<file path="src/rtl/perceptron_pkg.sv">
// Shared definitions for the perceptron datapath readout: accumulator
// geometry, packet framing byte and the dump state encoding.
package perceptron_pkg;

    localparam int         ACC_WIDTH  = 128;
    localparam logic [7:0] PKT_HEADER = 8'hA5;
    localparam int         NBYTES     = ACC_WIDTH / 8;

    typedef enum logic [2:0] {
        ST_IDLE    = 3'd0,
        ST_SEND    = 3'd1,
        ST_WAIT_HI = 3'd2,
        ST_WAIT_LO = 3'd3,
        ST_DONE    = 3'd4
    } dump_state_t;

endpackage

</file>
<file path="src/rtl/acc_dump_if.sv">
// Bundle between the controller/UART side and the accumulator dump stage.
// The slave modport is the dump stage itself; master is whoever drives it.
interface acc_dump_if #(
    parameter int WIDTH = perceptron_pkg::ACC_WIDTH
);
    logic             start;
    logic [WIDTH-1:0] big;
    logic             busy_tx;
    logic             transmit;
    logic [7:0]       data_tx;
    logic             busy;
    logic             done;

    modport master (
        output start, big, busy_tx,
        input  transmit, data_tx, busy, done
    );

    modport slave (
        input  start, big, busy_tx,
        output transmit, data_tx, busy, done
    );
endinterface

</file>
<file path="src/rtl/acc_dump.sv">
// Accumulator readout stage: on start, snapshots the accumulator and streams
// it to the UART as header, WIDTH/8 data bytes MSB-first, then an XOR
// checksum of the data bytes. Pacing follows the UART busy_tx handshake,
// with a timeout in case the transmitter never acknowledges a strobe.
// WIDTH must be a multiple of 8 and ACK_TIMEOUT at least 1.
module acc_dump
    import perceptron_pkg::*;
#(
    parameter int         WIDTH       = ACC_WIDTH,
    parameter logic [7:0] HEADER      = PKT_HEADER,
    parameter int         ACK_TIMEOUT = 15
) (
    input logic       clk,
    input logic       rst,
    acc_dump_if.slave bus
);

    localparam int DUMP_BYTES = WIDTH / 8;
    localparam int IDX_W      = $clog2(DUMP_BYTES + 2);
    localparam int TIMER_W    = $clog2(ACK_TIMEOUT + 1);

    // idx value of the checksum byte, and of the last data byte before it
    localparam logic [IDX_W-1:0]   IDX_CSUM   = IDX_W'(DUMP_BYTES + 1);
    localparam logic [IDX_W-1:0]   IDX_LAST_D = IDX_W'(DUMP_BYTES);
    localparam logic [TIMER_W-1:0] TIMER_LAST = TIMER_W'(ACK_TIMEOUT - 1);

    dump_state_t        state;
    logic [WIDTH-1:0]   snap;
    logic [IDX_W-1:0]   idx;
    logic [7:0]         csum;
    logic [TIMER_W-1:0] timer;
    logic               transmit_q;
    logic [7:0]         data_tx_q;
    logic               busy_q;
    logic               done_q;

    assign bus.transmit = transmit_q;
    assign bus.data_tx  = data_tx_q;
    assign bus.busy     = busy_q;
    assign bus.done     = done_q;

    // Packet sequencer: the outgoing byte is loaded on the transition into
    // SEND so transmit and data_tx are registered together; the snapshot
    // shifts left as each data byte leaves, so the next byte is always on top.
    always_ff @(posedge clk) begin
        if (rst) begin
            state      <= ST_IDLE;
            snap       <= '0;
            idx        <= '0;
            csum       <= '0;
            timer      <= '0;
            transmit_q <= 1'b0;
            data_tx_q  <= '0;
            busy_q     <= 1'b0;
            done_q     <= 1'b0;
        end else begin
            case (state)
                ST_IDLE: begin
                    if (bus.start) begin
                        snap       <= bus.big;
                        idx        <= '0;
                        csum       <= '0;
                        data_tx_q  <= HEADER;
                        transmit_q <= 1'b1;
                        busy_q     <= 1'b1;
                        state      <= ST_SEND;
                    end
                end
                ST_SEND: begin
                    transmit_q <= 1'b0;
                    timer      <= '0;
                    state      <= ST_WAIT_HI;
                end
                ST_WAIT_HI: begin
                    if (bus.busy_tx || timer == TIMER_LAST) begin
                        state <= ST_WAIT_LO;
                    end else begin
                        timer <= timer + 1'b1;
                    end
                end
                ST_WAIT_LO: begin
                    if (!bus.busy_tx) begin
                        if (idx == IDX_CSUM) begin
                            done_q <= 1'b1;
                            state  <= ST_DONE;
                        end else begin
                            idx        <= idx + 1'b1;
                            transmit_q <= 1'b1;
                            state      <= ST_SEND;
                            if (idx == IDX_LAST_D) begin
                                data_tx_q <= csum;
                            end else begin
                                data_tx_q <= snap[WIDTH-1 -: 8];
                                csum      <= csum ^ snap[WIDTH-1 -: 8];
                                snap      <= snap << 8;
                            end
                        end
                    end
                end
                ST_DONE: begin
                    done_q <= 1'b0;
                    busy_q <= 1'b0;
                    state  <= ST_IDLE;
                end
                default: begin
                    state <= ST_IDLE;
                end
            endcase
        end
    end

endmodule

</file>
<file path="src/flat_wrapper.sv">
// flat-port wrapper written by rule: the top's interface ports become plain ports
module acc_dump_flat import perceptron_pkg::*;
#(
    parameter int         WIDTH       = ACC_WIDTH,
    parameter logic [7:0] HEADER      = PKT_HEADER,
    parameter int         ACK_TIMEOUT = 15
)
  (clk, rst, bus_start, bus_big, bus_busy_tx, bus_transmit, bus_data_tx, bus_busy, bus_done);
  acc_dump_if #(.WIDTH(WIDTH)) bus_i ();
  input logic clk;
  input logic rst;
  input wire logic [$bits(bus_i.start)-1:0] bus_start;
  input wire logic [$bits(bus_i.big)-1:0] bus_big;
  input wire logic [$bits(bus_i.busy_tx)-1:0] bus_busy_tx;
  output wire logic [$bits(bus_i.transmit)-1:0] bus_transmit;
  output wire logic [$bits(bus_i.data_tx)-1:0] bus_data_tx;
  output wire logic [$bits(bus_i.busy)-1:0] bus_busy;
  output wire logic [$bits(bus_i.done)-1:0] bus_done;
  assign bus_i.start = bus_start;
  assign bus_i.big = bus_big;
  assign bus_i.busy_tx = bus_busy_tx;
  assign bus_transmit = bus_i.transmit;
  assign bus_data_tx = bus_i.data_tx;
  assign bus_busy = bus_i.busy;
  assign bus_done = bus_i.done;
  acc_dump #(.WIDTH(WIDTH), .HEADER(HEADER), .ACK_TIMEOUT(ACK_TIMEOUT)) u_core (.clk(clk), .rst(rst), .bus(bus_i));
endmodule
</file>
<file path="config.mk">
export PLATFORM = asap7
export DESIGN_NAME = acc_dump_flat
export DESIGN_NICKNAME = d
export VERILOG_FILES = /design/src/rtl/perceptron_pkg.sv /design/src/rtl/acc_dump_if.sv /design/src/rtl/acc_dump.sv /design/src/flat_wrapper.sv
export SDC_FILE = /design/constraint.sdc
export NUM_CORES = 1
export LEC_CHECK = 0
export ABC_AREA = 1
export ABC_CLOCK_PERIOD_IN_PS = 320
export BUFFER_PORTS_ARGS = -buffer_cell BUFx2_ASAP7_75t_R
export CAP_MARGIN = 20
export CORE_MARGIN = 1
export CORE_UTILIZATION = 50
export CORNER = TC
export CTS_CLUSTER_SIZE = 25
export DETAILED_ROUTE_END_ITERATION = 16
export GPL_ROUTABILITY_DRIVEN = 1
export PLACE_DENSITY = 0.83
export REMOVE_ABC_BUFFERS = 1
export SETUP_SLACK_MARGIN = 20.0
export SYNTH_ARGS = -nofsm -noshare
export SYNTH_HDL_FRONTEND = slang
export SYNTH_SLANG_ARGS = --single-unit
</file>
<file path="constraint.sdc">
# times in ps, capacitances in fF
create_clock -name clk -period 320 [get_ports clk]
set_input_delay 64 -clock clk [delete_from_list [all_inputs] [get_ports clk]]
set_output_delay 64 -clock clk [all_outputs]
set_load 2 [all_outputs]
</file>
=== Yosys cells after proc, flatten, opt, wreduce, memory -nomap -nowiden ===
Cells that the tools add are included.

* Equal/unequal tests: 14
* Add/subtract/negate cells: 2
* Bitwise operators: 1
* Reductions and logical operators: 14
* Muxes and demuxes: 34

{| class="wikitable"
|+ Operator list
! kind !! count
|-
| $mux W128 || 4
|-
| $pmux W128 S2 || 1
|-
| $mux W8 || 8
|-
| $pmux W8 S2 || 2
|-
| $mux W5 || 3
|-
| $mux W3 || 4
|-
| $pmux W3 S4 || 1
|-
| $eq A5 B5 Y1 const B || 2
|-
| $ne A2 B2 Y1 const B || 5
|-
| $pmux W5 S2 || 1
|-
| $pmux W4 S2 || 1
|-
| $reduce_and A4 Y1 || 2
|-
| $reduce_bool A2 Y1 || 4
|-
| $xor A8 B8 Y8 || 1
|-
| $eq A3 B2 Y1 const B || 2
|-
| $reduce_and A3 Y1 || 2
|-
| $add A5 B1 Y5 const B || 1
|-
| $mux W1 || 5
|-
| $reduce_and A5 Y1 || 1
|-
| $add A4 B1 Y4 const B || 1
|-
| $eq A4 B4 Y1 const B || 1
|-
| $mux W4 || 1
|-
| $ne A2 B1 Y1 const B || 2
|-
| $pmux W1 S2 || 2
|-
| other kinds (7) || 8
|}

* Bits in registers: 159
* Word-level logic and storage cells: 74

=== Logic depth before layout (Yosys ltp) ===
Gate-level depths: netlist (run 1).

* Depth in word-level cells: 5
* Depth in mapped cells: 10
* Mapped depth without buffers: 8

=== Worst setup path before layout (run 1) ===
Ideal clock, no wire load.

* Path kind: register to register
* From: register u_core.state[2]
* To: register u_core.snap[2]
* Required time: 298.5 ps
* Slack: 18.3 ps
* Cell stages (with the launch flop): 10
* Arrival time: 280.2 ps
* Clock period less this slack: 301.7 ps
* Cell sequence: DFFHQNx1 > INVx2 > NOR2x1 > NAND2x2 > AOI21x1 > OAI21x1 > BUFx2 > BUFx2 > OAI21x1 > AOI21x1

* Longest elaborated chain between the ends: 3
* Elaborated cells between the ends (all ways): 9

{| class="wikitable"
|+ RTL lines
! what !! line !! RTL
|-
| from (decl) || acc_dump.sv:27 || <nowiki>dump_state_t state;</nowiki>
|-
| from (signal assigned) || acc_dump.sv:47 || <nowiki>state <= ST_IDLE;</nowiki>
|-
| from (signal assigned) || acc_dump.sv:66 || <nowiki>state <= ST_SEND;</nowiki>
|-
| from (signal assigned) || acc_dump.sv:72 || <nowiki>state <= ST_WAIT_HI;</nowiki>
|-
| $eq A3 B2 Y1 or $logic_not A3 Y1 (tied branches) || acc_dump.sv:57 || <nowiki>case (state)</nowiki>
|-
| $ne A2 B2 Y1 (no line) or $reduce_bool A2 Y1 (tied branches) || - ||
|-
| $reduce_and A5 Y1 (no line) || - ||
|-
| to (signal assigned) || acc_dump.sv:60 || <nowiki>snap <= bus.big;</nowiki>
|-
| to (signal assigned) || acc_dump.sv:95 || <nowiki>snap <= snap << 8;</nowiki>
|-
| to (decl) || acc_dump.sv:28 || <nowiki>logic [WIDTH-1:0] snap;</nowiki>
|}

Parallel ways exist; a longest one is shown, timed or not.
A chain may end at the register's enable or synchronous reset.

=== Final worst setup path (run 1) ===
* From: register u_core.idx[3]
* To: register u_core.csum[2]

* Longest elaborated chain between the ends: 3
* Elaborated cells between the ends (all ways): 5

{| class="wikitable"
|+ RTL lines
! what !! line !! RTL
|-
| from (decl) || acc_dump.sv:29 || <nowiki>logic [IDX_W-1:0] idx;</nowiki>
|-
| from (signal assigned) || acc_dump.sv:87 || <nowiki>idx <= idx + 1'b1;</nowiki>
|-
| $eq A5 B5 Y1, on equally long branches || acc_dump.sv:90, acc_dump.sv:83 ||
|-
| $ne A2 B2 Y1 (no line) || - ||
|-
| $reduce_and A5 Y1 (no line) * || - ||
|-
| to (signal assigned) || acc_dump.sv:94 || <nowiki>csum <= csum ^ snap[WIDTH-1 -: 8];</nowiki>
|-
| to (decl) || acc_dump.sv:30 || <nowiki>logic [7:0] csum;</nowiki>
|}

Every way passes the cells marked *; elsewhere a longest branch is shown, timed or not.

==> impl_metrics.csv, run 1 <==
group,metric,value,unit
worst_setup_path,cpPeakStageDelay,63,ps
timing,fmax,3078,MHz
synthesis,yosysWarnings,1,
worst_setup_path,worstPathRequired,386,ps
timing,period_needed,324.9,ps
detailed_routing,first_iter_violations,165,
die,row_count,64,
power_and_ir_drop,design_power_total,0.002617,W
timing,finalWorstSetupSlack,-4.905,ps
detailed_routing,vias,10700,
detailed_routing,via_per_inst,7.097,
placed_design,placed_area,168.0,µm²
cells_and_area,mostFrequentLayoutCells,"261 x OAI21x1, 160 x INVx1, 158 x DFFHQNx1",
worst_setup_path,reg2reg_from,"u_core.idx[3]",
synthesis,synth_xor_area_frac,0.01034,
global_routing,grt_start_max_net_pins,52,
timing,slew_headroom,0.5272,
clocking,cts_buffers,17,
synthesis,synth_compound_area_frac,0.3286,
die,start_util,0.5115,
die,core_region_area,303.3,µm²
clocking,cts_tree,"done",
global_routing,grt_pass1_vias,10150,
clocking,h-tree-depth,4,
worst_setup_path,path_cells,"NAND2x1 > NOR2x2 > BUFx3 > AND3x2 > BUFx4f > BUFx16f > OAI21x1 > AOI21x1",
global_routing,overflow,0,
status,violations,"negative setup slack",
worst_setup_path,crit_fanout,51,
die,dieArea,384.7,µm²
synthesis,ys_seq_area_frac,0.2989,
power_and_ir_drop,power.static_leakage,157.7,nW
clocking,path_clk_slew,18,ps
synthesis,yosys.area_share.simple,0.2621,
timing,setup_viol,1,
die,die_x,19.61,µm
cells_and_area,drive_gt1_frac,0.2435,
power_and_ir_drop,vdd_drop_max,0.004755,V
worst_setup_path,crit_path_end,"u_core.csum[2]",
detailed_routing,wl_m2,1151,µm
timing,rsz0062_at_grt,"true",
cells_and_area,mostFrequentLayoutCell,"OAI21x1",
worst_setup_path,crit_slowest_cell,"DFFHQNx1",
timing,worst_pin_slew,151.3,ps
cells_and_area,final_util,0.6150,
placed_design,dpl.hpwl,1881,µm
die,fp.dieH,19.61,µm
synthesis,netlist_area,155.1,µm²
cells_and_area,diodes,0,
worst_setup_path,path_class,"flop to flop",
timing,finClkSkew,6.173,ps
die,io_pins,143,
worst_setup_path,cp.arrival,391,ps
hold_path,hp-class,"primary input to flop",
worst_setup_path,worstSetupEndpointType,"flop",
global_routing,track_usage,0.09099,
cells_and_area,fin_cells,1508,
timing,hold_viol,0,
worst_setup_path,crit_start,"u_core.idx[3]",
clocking,clk_latency,85,ps
worst_setup_path,start_kind,"flop",
clocking,cts.sinks,159,
synthesis,synth.ff_latch_count,159,
clocking,clock_path_buffers,2,
worst_setup_path,r2r_end,"u_core.csum[2]",
status,outcome,"complete, but fails checks",
detailed_routing,routed_wl,3047,µm
synthesis,ys_types,25,
cells_and_area,finalInstanceArea,186.5,µm²
detailed_routing,wl_per_cell,2.021,µm
global_routing,grt_pass1_wl,4687,µm
detailed_routing,wl_m3,1504,µm
synthesis,syn_avg_cell_area,0.1258,µm²
worst_setup_path,r2r_slack,-5,ps
timing,min_period_over_period,1.015,
placed_design,gp_congestion,0.5356,
worst_setup_path,reg2regPathDepth,8,
flow_run,timing.max_cap.violations,0,
synthesis,postSynthCellCount,1233,
cells_and_area,fin_nets,1499,
clocking,root_buffer,"BUFx4",
placed_design,io_buffer_count,142,
timing,drv_slew,0,
detailed_routing,dr.pass1.iters,4,
detailed_routing,m4_wirelength,299,µm
power_and_ir_drop,p_per_area,14030,nW/µm²
synthesis,synthAdderAreaFrac,0,
cells_and_area,area_growth,20.22,%
synthesis,synth_comb_area_leader,"compound AO/OA/AOI/OAI gates",
detailed_routing,remaining_drc_errors,0,
placed_design,dpl.cell_count,1432,
timing,whs,2.678,ps
detailed_routing,ant_nets,0,
## layout make-up
class | instances | area (µm²)
clock buffer | 22 | 4.549
clock inverter | 10 | 0.8748
fill | 1380 | 116.8
inverter | 164 | 7.275
multi-input combinational | 800 | 98.72
sequential | 159 | 46.38
tap | 128 | 3.732
timing repair buffer | 225 | 24.96
## state kept, by name, indices dropped and copies added (netlist names)
name and count:
u_core.csum 8, u_core.timer 4, u_core.bus.busy 1, u_core.state 3, u_core.idx 5, u_core.bus.done 1
u_core.bus.transmit 1, u_core.bus.data_tx 8, u_core.snap 128
## routing by layer
metal,GRT usage,up-vias,share of wire
M5,0.02319,0,0.030
M6,0,0,0
M7,0,-,0
M3,0.1770,554,0.49
M4,0.02252,86,0.098
M1,-,4266,-
M2,0.2202,5797,0.38
## kinds of logic after synthesis
| logic type | count (synthesis) |
|---|---|
| XOR/XNOR | 10 |
| flip-flops | 159 |
| AO/OA/AOI/OAI | 441 |
| AND/OR/NAND/NOR | 349 |
| buffers and inverters | 274 |
## worst min path at each step
stage	slack, ps	cells past startpoint	endpoint	from
5_1_grt	0.7	3	u_core.snap[4]	bus_big[4]
3_3_place_gp	53	1	u_core.bus.data_tx[4]	u_core.bus.data_tx[4]
4_1_cts	0.1	3	u_core.snap[6]	bus_big[6]
2_1_floorplan	52	1	u_core.bus.data_tx[1]	u_core.bus.data_tx[1]
6_report	3	3	u_core.snap[4]	bus_big[4]
3_5_place_dp	54	1	u_core.bus.data_tx[4]	u_core.bus.data_tx[4]
## worst max-delay path: cells and delay by family, from the launching register on
kind | cells | cell delay, ps
AO/OA/AOI/OAI | 2 | 43
buffers and inverters | 3 | 80
flip-flops | 1 | 63
AND/OR/NAND/NOR | 3 | 74
## report_power, final
group          internal (W)  switching [W]
Sequential         0.000787      0.0000872
Clock              0.000310       0.000250
Combinational      0.000471       0.000711
## synthesized netlist by cell type, drive strengths merged
cell    instances  area (µm²)
OR4             1      0.1021
AOI21         156       18.20
XOR2            2      0.3208
DFFHQN        159       46.36
OAI21         261       30.44
NAND3         132       21.17
OR2             1     0.08748
INV           164       7.203
NOR2           42       3.849
AOI211          1      0.1750
NOR3            2      0.3208
AO22            1      0.1312
AND3           11      0.9623
XNOR2           8       1.283
AO21           15       1.312
OR3             8      0.6998
AND2            4      0.3499
NAND2         148       13.12
BUF           110       8.325
OA21            7      0.7144
## metrics by stage
stage,TNS (ps),worst slack (ps)
floorplan,-276255,-1959
global placement,0,17.88
detailed placement,0,15.71
CTS,0,19.99
global route,0,11.34
finish,-4.905,-4.905
## repair_timing
action                                  CTS  global route
setup buffers                             2            23
endpoints found under the setup margin   59           128
cloned                                    2            11
gates resized for setup                   3            89
hold buffers                              0             6
pin swaps                                 1            24
hold endpoints to repair                  0             6
Note: power is estimated with default switching activity, not from simulation.
==> run 2, diff against run 1 <==
--- a/config.mk
+++ b/config.mk
@@ -17,7 +17,6 @@
 export GPL_ROUTABILITY_DRIVEN = 1
 export PLACE_DENSITY = 0.83
 export REMOVE_ABC_BUFFERS = 1
-export SETUP_SLACK_MARGIN = 20.0
 export SYNTH_ARGS = -nofsm -noshare
 export SYNTH_HDL_FRONTEND = slang
 export SYNTH_SLANG_ARGS = --single-unit
==> run 2 against run 1 <==
The flow still finishes with violations (negative setup slack); global-route usage down 0.097 points; count of clock-buffer cells in the layout unchanged; core utilization down 3.8 points; largest cell class unchanged; highest routed layer unchanged.
==> impl_metrics.csv, run 2 (same netlist as run 1, synthesis figures left out) <==
group,metric,value,unit
timing,setup_viol,61,
clocking,path_clk_slew,17,ps
cells_and_area,largest_reg_flops,128,
flow_run,timing.max_cap.violations,0,
global_routing,grt_pass1_vias,10130,
detailed_routing,via_per_inst,7.012,
placed_design,io_buffer_count,142,
status,violations,"negative setup slack",
worst_setup_path,worstPathRequired,394,ps
worst_setup_path,path_class,"flop to flop",
placed_design,dp_slack,15.71,ps
clocking,clk_latency,85,ps
global_routing,grt_pass1_wl,4653,µm
clocking,cts_tree,"done",
clocking,cts.sinks,159,
die,io_pins,143,
timing,min_period_over_period,1.068,
die,row_count,64,
detailed_routing,dr.pass1.iters,4,
timing,worst_pin_slew,149.1,ps
timing,hold_viol,0,
cells_and_area,fin_nets,1464,
die,core_region_area,303.3,µm²
die,die_x,19.61,µm
die,dieArea,384.7,µm²
clocking,root_buffer,"BUFx4",
detailed_routing,remaining_drc_errors,0,
cells_and_area,mostFrequentLayoutCell,"OAI21x1",
worst_setup_path,crit_fanout,56,
cells_and_area,diodes,0,
cells_and_area,seqCellArea,46.38,µm²
die,start_util,0.5115,
cells_and_area,final_util,0.5769,
global_routing,overflow,0,
global_routing,track_usage,0.09002,
cells_and_area,regMostFlops,"u_core.snap",
power_and_ir_drop,p_per_area,13820,nW/µm²
timing,fmax,2926,MHz
power_and_ir_drop,power.static_leakage,139.9,nW
clocking,clock_path_buffers,2,
worst_setup_path,cp.arrival,416,ps
cells_and_area,multi_input_area,94.01,µm²
cells_and_area,mostFrequentLayoutCells,"261 x OAI21x1, 161 x INVx1, 158 x DFFHQNx1",
placed_design,dpl.hpwl,1881,µm
detailed_routing,first_iter_violations,252,
hold_path,hp-class,"primary input to flop",
timing,drv_slew,0,
timing,finClkSkew,4.977,ps
cells_and_area,area_growth,12.78,%
detailed_routing,vias,10330,
worst_setup_path,worstSetupEndpointType,"flop",
timing,period_needed,341.7,ps
detailed_routing,ant_nets,0,
timing,finalWorstSetupSlack,-21.72,ps
status,outcome,"complete, but fails checks",
detailed_routing,routed_wl,2751,µm
power_and_ir_drop,design_power_total,0.002418,W
power_and_ir_drop,vdd_drop_max,0.007985,V
cells_and_area,drive_gt1_frac,0.1941,
clocking,cts_buffers,17,
cells_and_area,fillers,1503,
die,fp.dieH,19.61,µm
clocking,h-tree-depth,4,
global_routing,grt_start_max_net_pins,61,
timing,tns,-728.0,ps
detailed_routing,wl_per_cell,1.868,µm
placed_design,gp_congestion,0.5356,
worst_setup_path,start_kind,"flop",
timing,slew_headroom,0.5339,
run 2: cell count changes in the layout (fill, tap and decap cells not counted), sizes merged:
cell	change
BUF	-35
run 2: metal layers:
metal	up-vias	global-route usage	wire length [µm]
M1	4228	-	-
M2	5555	0.2157	1079
M3	467	0.1762	1348
M4	78	0.02302	238
M5	0	0.02319	84
M6	0	0	0
M7	-	0	0
run 2: critical path, cell delays in order, from the launching register on:
cell      delay (ps)
DFFHQNx2          77
NAND2x2           26
BUFx3             25
NOR3x1            13
NOR2x1            16
OAI21x1           24
BUFx3             28
BUFx24            29
OAI21x1           32
AOI21x1           16
run 2: final timing paths:
kind	from	to	slack, ps	cells past startpoint
max	u_core.state[2]	u_core.snap[74]	-22	9
min	bus_big[4]	u_core.snap[4]	4	3
max reg2reg	u_core.state[2]	u_core.snap[74]	-22	9
min reg2reg	u_core.bus.data_tx[4]	u_core.bus.data_tx[4]	53	1
run 2: metrics by stage:
stage / hold WS, ps / instances / instance area, µm²
after detailed placement: 53.62 / 1432 / 168.0
after global routing: 0.3420 / 1473 / 175.0
final: 3.803 / 1473 / 175.0
after CTS: 0.1215 / 1464 / 173.4
after floorplan: 51.51 / 1123 / 146.8
after global placement: 53.03 / 1432 / 168.0
run 2: timing repair:
item	4_1_cts	5_1_grt
hold buffers	0	6
hold endpoints to repair	0	6
setup buffers	0	3
setup endpoints to repair	0	77
gates resized for setup	0	9
run 2: power breakdown:
group	switching, W	leakage (nW)	internal, W	total [W]
Sequential	0.0000863	35.6	0.000787	0.000873
Clock	0.000248	7.83	0.000310	0.000558
Combinational	0.000635	96.4	0.000352	0.000987
run 2: cell type report:
type,count,area share
multi-input combinational,800,0.5373
sequential,159,0.2651
timing repair buffer,190,0.1038
inverter,164,0.04150
clock buffer,22,0.02600
tap,128,0.02133
clock inverter,10,0.005000
==> run 3, diff against run 2 <==
--- a/config.mk
+++ b/config.mk
@@ -12,11 +12,9 @@
 export CORE_MARGIN = 1
 export CORE_UTILIZATION = 50
 export CORNER = TC
-export CTS_CLUSTER_SIZE = 25
 export DETAILED_ROUTE_END_ITERATION = 16
 export GPL_ROUTABILITY_DRIVEN = 1
 export PLACE_DENSITY = 0.83
-export REMOVE_ABC_BUFFERS = 1
 export SYNTH_ARGS = -nofsm -noshare
 export SYNTH_HDL_FRONTEND = slang
 export SYNTH_SLANG_ARGS = --single-unit
==> run 3 against run 2 <==
The flow still finishes with violations (negative setup slack); wire length increased by 7.3%; first-iteration DRC count decreased by 15%; die area unchanged; core utilization increased by 0.22 points; global-route usage increased by 0.58 points; clock power increased by 6.3%; clock skew increased by 0.49 ps; critical path depth unchanged; non-clock buffer count increased by 5; critical endpoint is now u_core.snap[111].
==> impl_metrics.csv, run 3 (same netlist as run 1, synthesis figures left out) <==
group,metric,value,unit
status,outcome,"complete, but fails checks",
worst_setup_path,reg2reg_from,"u_core.state[2]",
hold_path,min_to,"u_core.snap[0]",
clocking,path_clk_slew,17,ps
cells_and_area,drive_gt1_frac,0.2039,
cells_and_area,final_util,0.5791,
global_routing,grt_start_max_net_pins,63,
worst_setup_path,cp.arrival,407,ps
worst_setup_path,crit_fanout,44,
die,dieArea,384.7,µm²
cells_and_area,largest_reg_flops,128,
global_routing,grt_pass1_vias,10200,
global_routing,grt-busiest-layer,"M2",
clocking,root_buffer,"BUFx4",
placed_design,placed_area,168.0,µm²
placed_design,gp_congestion,0.5574,
timing,whs,2.640,ps
placed_design,dpl.hpwl,2100,µm
worst_setup_path,worstSetupEndpointType,"flop",
flow_run,timing.max_cap.violations,0,
timing,fmax,3026,MHz
global_routing,use_m4,0.02526,
worst_setup_path,worstPathRequired,396,ps
die,die_x,19.61,µm
detailed_routing,routed_wl,2951,µm
clocking,cts_buffers,17,
worst_setup_path,start_kind,"flop",
clocking,cts.sinks,159,
die,fp.dieH,19.61,µm
clocking,cts_tree,"done",
cells_and_area,fin_cells,1477,
global_routing,overflow,0,
timing,period_needed,330.5,ps
cells_and_area,fin_nets,1469,
global_routing,gr-usage-m3,0.1977,
die,row_count,64,
timing,worst_pin_slew,136.3,ps
clocking,clk_latency,85,ps
synthesis,synth_nets,1365,
timing,drv_slew,0,
timing,tns,-73.13,ps
hold_path,hp-class,"primary input to flop",
timing,slew_headroom,0.5741,
detailed_routing,via_per_inst,7.031,
detailed_routing,remaining_drc_errors,0,
cells_and_area,mostFrequentLayoutCell,"OAI21x1",
cells_and_area,fillers,1475,
cells_and_area,diodes,0,
worst_setup_path,reg2regPathDepth,9,
cells_and_area,mostFrequentLayoutCells,"261 x OAI21x1, 161 x INVx1, 158 x DFFHQNx1",
timing,min_period_over_period,1.033,
detailed_routing,first_iter_violations,215,
global_routing,grt_use_m2,0.2200,
worst_setup_path,r2r_end,"u_core.snap[111]",
detailed_routing,dr.pass1.iters,6,
power_and_ir_drop,vdd_drop_max,0.005509,V
timing,setup_viol,19,
timing,finalWorstSetupSlack,-10.45,ps
timing,hold_viol,0,
die,start_util,0.5115,
power_and_ir_drop,p_per_area,13970,nW/µm²
placed_design,dpl.cell_count,1438,
cells_and_area,regMostFlops,"u_core.snap",
global_routing,grt_pass1_wl,4877,µm
hold_path,whs_path_depth,3,
clocking,h-tree-depth,4,
placed_design,io_buffer_count,142,
status,violations,"negative setup slack",
die,io_pins,143,
detailed_routing,vias,10390,
detailed_routing,ant_nets,0,
clocking,clock_path_buffers,2,
timing,finClkSkew,5.465,ps
die,core_region_area,303.3,µm²
cells_and_area,finalInstanceArea,175.6,µm²
power_and_ir_drop,power.static_leakage,140.7,nW
hold_path,hp-start,"bus_big[0]",
detailed_routing,wl_per_cell,1.998,µm
worst_setup_path,path_class,"flop to flop",
cells_and_area,area_growth,13.20,%
global_routing,track_usage,0.09586,
worst_setup_path,r2r_slack,-10,ps
run 3: cell count changes in the layout (fill, tap and decap cells not counted), sizes merged:
cell  change
INV       -2
BUF       +6
run 3: repair_timing:
item	CTS	global route
setup buffers	0	1
hold buffers	1	6
setup endpoints to repair	0	95
endpoints found under the hold margin	1	6
resized for setup	0	21
run 3: how the worst max path moves through the flow:
stage / start / end / slack [ps] / cells after the start
floorplan: u_core.state[2] / u_core.snap[2] / 18 / 9
global placement: u_core.state[2] / u_core.snap[120] / 14 / 9
detailed placement: u_core.state[2] / u_core.snap[38] / 11 / 9
CTS: u_core.state[2] / u_core.snap[38] / 10 / 9
global route: u_core.state[2] / u_core.snap[112] / -11 / 9
finish: u_core.state[2] / u_core.snap[111] / -10 / 9
run 3: worst max-delay path, stage by stage, from the launching register on:
cell	delay [ps]
DFFHQNx2	72
INVx2	22
NOR2x2	19
NAND2x2	13
BUFx10	33
BUFx24	34
NAND2x2	28
OAI21x1	19
NAND3x1	26
AOI21x1	13
run 3: layer usage:
metal | vias to the layer above | routed length [µm]
M1 | 4240 | -
M2 | 5581 | 1106
M3 | 485 | 1531
M4 | 79 | 236
M5 | 0 | 77
M6 | 0 | 0
M7 | - | 0
run 3: final cells by class:
type                       count  area, µm²  share of cell area
inverter                     164      7.246             0.04126
sequential                   159      46.38              0.2641
clock inverter                 8     0.7436            0.004234
clock buffer                  23      5.059             0.02881
multi-input combinational    800      94.26              0.5367
timing repair buffer         195      18.20              0.1036
tap                          128      3.732             0.02125
run 3: report_power, final:
group / internal (W) / switching (W) / total (W) / leakage [nW]
Combinational: 0.000344 / 0.000637 / 0.000981 / 96.5
Sequential: 0.000787 / 0.0000922 / 0.000880 / 35.6
Clock: 0.000346 / 0.000247 / 0.000593 / 8.59
run 3: per-stage QoR:
| step | total power [W] | worst slack [ps] |
|---|---|---|
| final | 0.002453 | -10.45 |
| after CTS | 0.002445 | 9.522 |
| after detailed placement | 0.001866 | 11.32 |
| after global routing | 0.002527 | -11.20 |
| after floorplan | 0.001711 | 18.31 |
| after global placement | 0.001855 | 14.38 |
